`config.mk`:
```
export PLATFORM = asap7
export DESIGN_NAME = dmem_access_unit
export DESIGN_NICKNAME = d
export VERILOG_FILES = /design/src/rtl/dmem_access_unit.sv
export SDC_FILE = /design/constraint.sdc
export NUM_CORES = 1
export LEC_CHECK = 0
export BUFFER_PORTS_ARGS = -buffer_cell BUFx2_ASAP7_75t_R
export CAP_MARGIN = 40
export CORE_ASPECT_RATIO = 0.9
export CORE_UTILIZATION = 54
export CORNER = BC
export CTS_BUF_LIST = BUFx4_ASAP7_75t_R
export CTS_CLUSTER_SIZE = 28
export DETAILED_ROUTE_END_ITERATION = 10
export PLACE_DENSITY = 0.95
export SETUP_SLACK_MARGIN = 5.0
export SLEW_MARGIN = 40
export SYNTH_ARGS = -nofsm -noshare
export SYNTH_HDL_FRONTEND = slang
export SYNTH_SLANG_ARGS = --single-unit
```
`constraint.sdc`:
```
# times in ps, capacitances in fF
create_clock -name clk -period 510 [get_ports clk]
set_input_delay 76.5 -clock clk [delete_from_list [all_inputs] [get_ports clk]]
set_output_delay 76.5 -clock clk [all_outputs]
set_load 0.5 [all_outputs]
```
`src/rtl/dmem_access_unit.sv`:
```
// MEM-stage data-memory access unit: aligned word port, load extension,
// sub-word stores via two-cycle read-modify-write.
module dmem_access_unit #(
  parameter int ADDR_BITS   = 12,
  parameter bit CHECK_ALIGN = 1'b1
) (
  input  logic        clk,
  input  logic        rst,
  input  logic        mem_rd,
  input  logic        mem_wr,
  input  logic [1:0]  size,
  input  logic        ld_unsigned,
  input  logic [31:0] addr,
  input  logic [31:0] wdata,
  output logic [31:0] rdata,
  output logic        stall,
  output logic        acc_err,
  output logic [31:0] dm_adr,
  output logic [31:0] dm_data_in,
  output logic        dm_MemRead,
  output logic        dm_MemWrite,
  input  logic [31:0] dm_data_out
);

  typedef enum logic {
    IDLE,
    RMW_WR
  } state_t;

  state_t      state_q, state_d;
  logic [31:0] merge_q, merge_d;
  logic        err_q, err_d;

  logic        req;
  logic        illegal;
  logic        misalign;
  logic [7:0]  lane_b;
  logic [15:0] lane_h;
  logic [31:0] ld_val;
  logic [31:0] st_merge;
  logic        unused_addr;

  assign unused_addr = ^addr[31:ADDR_BITS];

  assign dm_adr = {{(32-ADDR_BITS){1'b0}},
                   addr[ADDR_BITS-1:2], 2'b00};

  assign req = mem_rd | mem_wr;

  assign misalign =
    ((size == 2'b01) && addr[0]) ||
    ((size == 2'b10) && (addr[1:0] != 2'b00));

  assign illegal = (mem_rd & mem_wr) ||
                   (size == 2'b11) ||
                   (CHECK_ALIGN && misalign);

  assign acc_err = err_q;

  // Big-endian lane pick: byte 0 is the most significant byte.
  always_comb begin
    lane_b = dm_data_out[31:24];
    unique case (addr[1:0])
      2'd0: lane_b = dm_data_out[31:24];
      2'd1: lane_b = dm_data_out[23:16];
      2'd2: lane_b = dm_data_out[15:8];
      2'd3: lane_b = dm_data_out[7:0];
      default: lane_b = dm_data_out[31:24];
    endcase
    lane_h = addr[1] ? dm_data_out[15:0]
                     : dm_data_out[31:16];
  end

  // Load extension by size and signedness.
  always_comb begin
    ld_val = dm_data_out;
    unique case (size)
      2'b00: ld_val = {{24{~ld_unsigned & lane_b[7]}},
                       lane_b};
      2'b01: ld_val = {{16{~ld_unsigned & lane_h[15]}},
                       lane_h};
      default: ld_val = dm_data_out;
    endcase
  end

  // Merge store data into the word read back from memory.
  always_comb begin
    st_merge = dm_data_out;
    if (size == 2'b00) begin
      unique case (addr[1:0])
        2'd0: st_merge[31:24] = wdata[7:0];
        2'd1: st_merge[23:16] = wdata[7:0];
        2'd2: st_merge[15:8]  = wdata[7:0];
        2'd3: st_merge[7:0]   = wdata[7:0];
        default: st_merge = dm_data_out;
      endcase
    end else if (addr[1]) begin
      st_merge[15:0] = wdata[15:0];
    end else begin
      st_merge[31:16] = wdata[15:0];
    end
  end

  // Next state and memory-side controls; reset forces everything quiet.
  always_comb begin
    state_d     = state_q;
    merge_d     = merge_q;
    err_d       = 1'b0;
    stall       = 1'b0;
    dm_MemRead  = 1'b0;
    dm_MemWrite = 1'b0;
    rdata       = 32'h0;
    dm_data_in  = 32'h0;
    if (rst) begin
      state_d = IDLE;
    end else begin
      case (state_q)
        IDLE: begin
          if (req) begin
            if (illegal) begin
              err_d = 1'b1;
            end else if (mem_rd) begin
              dm_MemRead = 1'b1;
              rdata      = ld_val;
            end else if (size == 2'b10) begin
              dm_MemWrite = 1'b1;
              dm_data_in  = wdata;
            end else begin
              dm_MemRead = 1'b1;
              stall      = 1'b1;
              merge_d    = st_merge;
              state_d    = RMW_WR;
            end
          end
        end
        RMW_WR: begin
          dm_MemWrite = 1'b1;
          dm_data_in  = merge_q;
          state_d     = IDLE;
        end
        default: state_d = IDLE;
      endcase
    end
  end

  // State, merge buffer and error pulse registers.
  always_ff @(posedge clk) begin
    if (rst) begin
      state_q <= IDLE;
      merge_q <= 32'h0;
      err_q   <= 1'b0;
    end else begin
      state_q <= state_d;
      merge_q <= merge_d;
      err_q   <= err_d;
    end
  end

endmodule

```
==> metrics.cfg, run 1 <==
[yosys]
synth_most_common_cell=BUFx2
netlist_top_cells_area=DFFHQNx1 (17%), OA211x2 (11%), BUFx2 (8.1%)
synth.top_cell.area_share_pct=17.3
seq_area_frac_synth_pct=17.3
ys.flop_type=DFFHQNx1
synth_xor_area_share_pct=0
synth_area_sq_um=57.5
synth-simple-area-share_pct=24.0
ys_types=38
yosysWarningCount=1
synth_comb_area_leader=compound AO/OA/AOI/OAI gates
async_flop_share_pct=0
synth_cells=487
synthAdderAreaFrac_pct=0
synth_common_cells=BUFx2 (64), OA211x2 (54), NAND2x1 (50)
synth.avg_cell_area_sq_um=0.118
synth_compound_area_share_pct=43.8
ys_ff_latch=34
synth_largest_area_cell=DFFHQNx1

[power_and_ir_drop]
seqPwrFrac_pct=40.5
power_leakage_nw=40.8
p_per_area_mw_per_mm2=4250
p_switching_mw=0.0953
switching_share_pct=34.6
pwr-share-comb_pct=37.7
clock_power_share_pct=21.8
vdd_ir_drop_max_mv=1.67
p_total_mw=0.276
internal_power_mw=0.180

[drt]
vias_per_cell=7.93
via_count=5129
ant_nets=0
wl_per_cell_microns=2.29
wl_m2_microns=450
first_pass_iters=4
dr_wl_m4_microns=224
drt-initial-drc-count=154
wl_m3_microns=715
drc=0
routed_wl_microns=1480

[timing]
rsz0062_at_grt=false
min_period_ps=426
finalHoldViolCount=0
setup_viol_count_final=0
holdWs_ps=41.0
relSlewSlack_pct=60.0
slew_viol_final=0
clock_skew_ps=2.00
min_period_over_period_pct=83.4
fin_tns_setup_ps=0
tightestPinTransition_ps=128
timing.fmax_mhz=2350

[placed_design]
portBuffers=140
gp_congestion=0.576
placed_area_sq_um=64.3
hpwl_microns=1170

[die]
initial_utilization_pct=56.3
rows=35
ios=203
die_height_microns=11.8
die_w_microns=12.9
dieArea_sq_um=152
core_area_sq_um=102

[run]
max_cap_viol_count=0

[grt]
gr-total-overflow=0
grt_usage_pct=11.5
grt_max_degree=43
grt_pass1_vias=4836
grt_pass1_wl_microns=2280

[cts]
clock_path_buffers=2
cts_tree=built
hold_buffers=0
postCtsSetupRepairBufs=0
cts_sinks=34
clk_pin_slew_ps=16
clk_latency_ps=41
post_cts_resized=0
cts_max_level=2
numCtsBuffers=5
root_buffer=BUFx4

[critical_path]
worstPathArrival_ps=349
worstPathRequired_ps=434
path_max_fanout=27
timing.rr.start=state_q$_SDFF_PP0_
crit_path_start_kind=primary input
critical_path_class=primary input to primary output
worstSetupStartpoint=size[0]
end_kind=primary output

[finish]
area_growth_syn_to_layout_pct=12.9
drive_above_1_share_pct=55.1
fin_area_sq_um=64.9
layout.nets=680
diodes=0

[hold_path]
worstHoldPathType=flop to flop
hp-start=merge_q[19]$_SDFFE_PP0P_

[outcome]
status=finished clean

path summary, 6_finish.rpt:
| kind | endpoint | depth (start not counted) | slack (ps) |
|---|---|---|---|
| setup / recovery | rdata[9] | 7 | 84 |
| hold / removal | merge_q[19]$_SDFFE_PP0P_ | 1 | 41 |
| setup reg to reg | merge_q[12]$_SDFFE_PP0P_ | 2 | 306 |
| hold reg to reg | merge_q[19]$_SDFFE_PP0P_ | 1 | 41 |
power by group through the flow:
| stage | clock (mW) | sequential (mW) | combinational [mW] |
|---|---|---|---|
| final | 0.0602 | 0.112 | 0.104 |
| after CTS | 0.0592 | 0.112 | 0.103 |
| after detailed placement | 0 | 0.115 | 0.102 |
| after global placement | 0 | 0.115 | 0.100 |
| after floorplan | 0 | 0.114 | 0.0851 |
| after global routing | 0.0627 | 0.112 | 0.108 |
cell families after synthesis:
group / Yosys count
buf+inv: 113
other cells: 1
flops: 34
compound gates: 194
simple gates: 145
metal layers:
layer,GRT usage [%],share of wire (%),up-vias
M1,-,-,1915
M2,23.9,30,2607
M3,23.6,48,469
M4,4.73,15,136
M5,3.75,6.0,2
M6,0.0417,0,0
M7,0,0,-
final cells by class:
type | count | area, sq um
multi-input combinational | 339 | 38.9
tie | 22 | 0.962
clock inverter | 2 | 0.117
tap | 70 | 2.04
fill | 596 | 37.2
inverter | 28 | 1.34
sequential | 34 | 9.91
clock buffer | 5 | 0.510
timing repair buffer | 147 | 11.1
worst max-delay path: stages:
cell	delay, ps
BUFx2	28
NOR2x1	43
AO21x2	43
AND3x1	73
BUFx3	33
OA221x2	18
BUFx2	12
flip-flops by register name (all words and copies together) (netlist names):
| signal | cells |
|---|---|
| acc_err | 1 |
| merge_q | 32 |
| state_q | 1 |
placed cells by master (no fill, tap or decap), drive strengths merged:
cell type  synthesis  layout
NOR2              20      20
OA31               1       1
DFFHQN            34      34
OAI22              1       1
AO31               1       1
OA221              6       6
OA21              29      29
TIELO              1      22
NAND3              1       1
OR3               10      10
AOI22              2       2
OA211             54      54
AO221              1       1
OR2                1       1
AND3               2       2
INV               28      30
AO22              16      16
OR4                8       8
BUF               85     152
AO211              2       2
OA22              22      22
AND5              17      17
OAI21             18      18
AOI211            22      22
AO21              19      19
AND2              33      33
AND4               2       2
NAND2             50      50
NOR3               1       1
stage by stage:
stage               setup WS, ps  utilization, %  cells
floorplan                    236               -    508
global placement            99.7            62.6    639
detailed placement          93.3            63.0    640
CTS                         93.0            63.6    647
global route                78.0            63.6    647
finish                      84.4            63.6    647
Power figures use the tool's default switching activity.
==> run 2, diff against run 1 <==
Settings changed: ABC_AREA set to 1.
Clock period 510 ps to 440 ps, I/O delays scaled along.
==> metrics.cfg, run 2 <==
[critical_path]
critical_path_class=primary input to primary output
path_max_fanout=25
cp_top_family=simple AND/OR/NAND/NOR gates
end_kind=primary output
worstPathArrival_ps=321
timing.rr.start=state_q$_SDFF_PP0_
worstPathRequired_ps=374
cp_slowest_cell=NAND2x2
crit_chain=BUFx2 > NOR2x2 > OAI21x1 > NOR2x2 > NAND2x2 > AOI21x1 > BUFx2
worstPathBufferInverterCount=2
worstSetupStartpoint=addr[0]
critical_path_cell_count=7
critPathMaxStageDelay_ps=61
crit_path_start_kind=primary input
r2r_cells=6

[cts]
root_buffer=BUFx4
hold_buffers=0
clock_path_buffers=2
numCtsBuffers=5
postCtsSetupRepairBufs=0
clk_pin_slew_ps=17
cts_tree=built
clk_latency_ps=41
cts_sinks=34
cts_max_level=2
post_cts_resized=0

[die]
dieArea_sq_um=190
initial_utilization_pct=54.6
die_w_microns=14.4
die_height_microns=13.2
rows=41
core_area_sq_um=137
ios=203

[hold_path]
hp-start=merge_q[18]$_SDFFE_PP0P_
hold_depth=3
worstHoldPathType=flop to flop

[yosys]
synth_common_cells=NOR2x1 (138), AO21x1 (120), BUFx2 (79)
yosysWarningCount=1
synth_largest_area_cell=NOR2x1
ys.flop_type=DFFHQNx1
synth_comb_area_leader=compound AO/OA/AOI/OAI gates
synth_xor_area_share_pct=0
synth.top_cell.area_share_pct=16.1
synth.avg_cell_area_sq_um=0.102
synth_cells=731
synth_compound_area_share_pct=45.1
synthAdderAreaFrac_pct=0
synth_area_sq_um=74.8
ys_ff_latch=34
synth-simple-area-share_pct=26.4
netlist_top_cells_area=NOR2x1 (16%), AO21x1 (14%), DFFHQNx1 (13%)
synth_most_common_cell=NOR2x1
seq_area_frac_synth_pct=13.3
ys_types=30
async_flop_share_pct=0

[run]
max_cap_viol_count=0

[drt]
ant_nets=0
first_pass_iters=2
via_count=6553
wl_m2_microns=635
drt-initial-drc-count=186
vias_per_cell=7.27
dr_wl_m4_microns=268
drc=0
routed_wl_microns=1860
wl_per_cell_microns=2.07
wl_m3_microns=854

[outcome]
status=finished clean

[timing]
rsz0062_at_grt=false
tightestPinTransition_ps=165
timing.fmax_mhz=2580
relSlewSlack_pct=48.4
setup_viol_count_final=0
min_period_over_period_pct=87.9
min_period_ps=387
finalHoldViolCount=0
fin_tns_setup_ps=0
clock_skew_ps=1.83
slew_viol_final=0

[finish]
largest_reg_flops=32
area_growth_syn_to_layout_pct=11.0
layout_commonest_cell=BUFx2
mostFrequentLayoutCells=BUFx2 (140), NOR2x1 (138), AO21x1 (120)
regMostFlops=merge_q
layout.nets=921
utilization_pct=60.6
drive_above_1_share_pct=24.7
diodes=0

[grt]
grt_pass1_vias=5885
grt_usage_pct=11.6
grt_pass1_wl_microns=2910
grt_max_degree=81
gr-total-overflow=0

[placed_design]
hpwl_microns=1500
portBuffers=140
gp_congestion=0.595

[power_and_ir_drop]
p_total_mw=0.393
power_leakage_nw=46.8
p_per_area_mw_per_mm2=4740
vdd_ir_drop_max_mv=2.00

run 2: cell types whose count changed after synthesis, moves of 31 or more:
cell	previous run	this run
INVx1	25	74
OAI22x1	1	32
AO21x1	18	120
OA211x2	54	0
NOR2x1	20	138
OAI21x1	18	65
AOI21x1	0	76
run 2: per-stage QoR:
step           std cells  area, sq um  setup slack [ps]  hold WS (ps)
2_1_floorplan        752         75.7               165          45.0
3_3_place_gp         890         81.5              64.0          46.7
3_5_place_dp         893         82.2              61.0          46.5
4_1_cts              901         82.9              60.9          47.0
5_1_grt              901         82.9              46.6          49.3
6_report             901         82.9              53.1          47.0
run 2: cell type report:
class	instances	area [sq um]
inverters	79	3.69
clock buffers	5	0.510
fillers	715	53.9
well taps	82	2.39
multi-input cells	524	53.4
flip-flops and latches	34	9.93
clock inverters	3	0.190
repair buffers	152	11.8
tie cells	22	0.962
run 2: final timing paths:
path / slack, ps / end
worst max register to register: 137 / merge_q[31]$_SDFFE_PP0P_
worst max-delay path: 53 / rdata[22]
worst min-delay path: 47 / merge_q[18]$_SDFFE_PP0P_
worst min register to register: 47 / merge_q[18]$_SDFFE_PP0P_
run 2: tightest hold or removal path: stages, from the launching register on:
cell	delay (ps)
DFFHQNx1	36
INVx1	8
OAI21x1	9
NOR2x1	7
run 2: power by group:
part           internal, mW  switching, mW
clock                0.0299         0.0421
sequential            0.124        0.00222
combinational        0.0753          0.120
total                 0.229          0.164
run 2: logic make-up after synthesis:
kind of cell / after synthesis
AOI/OAI and AO/OA: 310
and+or+nand+nor: 214
buffers and inverters: 172
other: 1
DFF: 34
run 2: layer usage:
metal | GRT usage [%] | vias to the layer above
M7 | 0 | -
M6 | 0.0326 | 0
M5 | 4.20 | 2
M4 | 3.43 | 117
M3 | 22.0 | 533
M2 | 27.1 | 3366
M1 | - | 2535
==> run 3, diff against run 2 <==
Settings changed: CTS_BUF_LIST BUFx4_ASAP7_75t_R to BUFx8_ASAP7_75t_R.
==> metrics.cfg, run 3 (synthesis results as in run 2) <==
[critical_path]
critical_path_cell_count=7
critical_path_class=primary input to primary output
end_kind=primary output
cp_top_family=simple AND/OR/NAND/NOR gates
crit_path_start_kind=primary input
critPathMaxStageDelay_ps=61
r2r_cells=6
worstPathArrival_ps=325
worstPathRequired_ps=374
path_max_fanout=25
crit_chain=BUFx2 > NOR2x2 > OAI21x1 > NOR2x2 > NAND2x2 > AOI21x1 > BUFx2
cp_slowest_cell=NAND2x2
worstPathBufferInverterCount=2

[die]
core_area_sq_um=137
rows=41
initial_utilization_pct=54.6
die_w_microns=14.4
die_height_microns=13.2
dieArea_sq_um=190
ios=203

[power_and_ir_drop]
vdd_ir_drop_max_mv=2.23
p_per_area_mw_per_mm2=5040
power_leakage_nw=47.2

[placed_design]
gp_congestion=0.595
portBuffers=140
placed_area_sq_um=82.2
hpwl_microns=1500

[cts]
cts_sinks=34
cts_max_level=2
root_buffer=BUFx8
clk_latency_ps=35
cts_tree=built
post_cts_resized=0
clk_pin_slew_ps=12
numCtsBuffers=5
hold_buffers=0
postCtsSetupRepairBufs=0
clock_path_buffers=2

[drt]
routed_wl_microns=1860
drc=0
first_pass_iters=4
wl_per_cell_microns=2.07
via_count=6549
vias_per_cell=7.27
drt-initial-drc-count=206
ant_nets=0

[finish]
fillerInstances=710
layout.nets=921
drive_above_1_share_pct=24.7
area_growth_syn_to_layout_pct=11.4
regMostFlops=merge_q
layout_commonest_cell=BUFx2
diodes=0
fin_area_sq_um=83.3
mostFrequentLayoutCells=BUFx2 (140), NOR2x1 (138), AO21x1 (120)
largest_reg_flops=32

[timing]
clock_skew_ps=1.42
setup_viol_count_final=0
relSlewSlack_pct=49.8
slew_viol_final=0
timing.fmax_mhz=2560
finalHoldViolCount=0
min_period_ps=391
tightestPinTransition_ps=161
fin_tns_setup_ps=0
min_period_over_period_pct=88.9
holdWs_ps=47.0
rsz0062_at_grt=false

[grt]
gr-total-overflow=0
grt_pass1_wl_microns=2910
grt_pass1_vias=5889
grt_usage_pct=11.6
grt_max_degree=81

[hold_path]
hold_depth=3
worstHoldPathType=flop to flop

[outcome]
status=finished clean

[run]
max_cap_viol_count=0

-- run 3: cell types whose count changed in the layout (fill, tap and decap cells not counted) --
| cell | previous run | this run |
|---|---|---|
| BUFx4 | 5 | 0 |
| BUFx8 | 0 | 5 |
-- run 3: tightest hold or removal path, cell delays in order (launching register included) --
cell,delay [ps]
DFFHQNx1,36
INVx1,7
OAI21x1,8
NOR2x1,6
-- run 3: cell type report --
class	instances	area [sq um]	share of cell area, %
flip-flops and latches	34	9.93	11.9
inverters	79	3.69	4.43
well taps	82	2.39	2.87
tie cells	22	0.962	1.16
clock buffers	5	0.875	1.05
repair buffers	152	11.8	14.2
clock inverters	3	0.190	0.228
multi-input cells	524	53.4	64.1
-- run 3: routing by layer --
layer,GRT usage (%),vias to the layer above,wire length [microns]
M5,4.20,2,101
M2,27.1,3356,639
M7,0,-,0
M1,-,2535,-
M4,3.45,116,269
M3,22.0,540,852
M6,0.0326,0,0
-- run 3: worst paths after layout --
kind	start	endpoint	slack, ps
worst max-delay path	addr[0]	rdata[22]	49
worst min-delay path	merge_q[10]$_SDFFE_PP0P_	merge_q[10]$_SDFFE_PP0P_	47
worst max register to register	state_q$_SDFF_PP0_	merge_q[14]$_SDFFE_PP0P_	147
worst min register to register	merge_q[10]$_SDFFE_PP0P_	merge_q[10]$_SDFFE_PP0P_	47
-- run 3: report_power, final --
part	total, mW	internal, mW	switching [mW]
Combinational	0.195	0.0753	0.120
Clock	0.0976	0.0540	0.0436
Sequential	0.127	0.125	0.00224
Total	0.420	0.254	0.166
-- run 3: metrics by stage --
stage / util [%] / std cells / power, mW / setup WS [ps]
5_1_grt: 60.9 / 901 / 0.431 / 46.6
6_report: 60.9 / 901 / 0.420 / 48.7
2_1_floorplan: - / 752 / 0.292 / 165
3_3_place_gp: 59.5 / 890 / 0.319 / 64.0
3_5_place_dp: 60.1 / 893 / 0.323 / 61.0
4_1_cts: 60.9 / 901 / 0.418 / 60.9
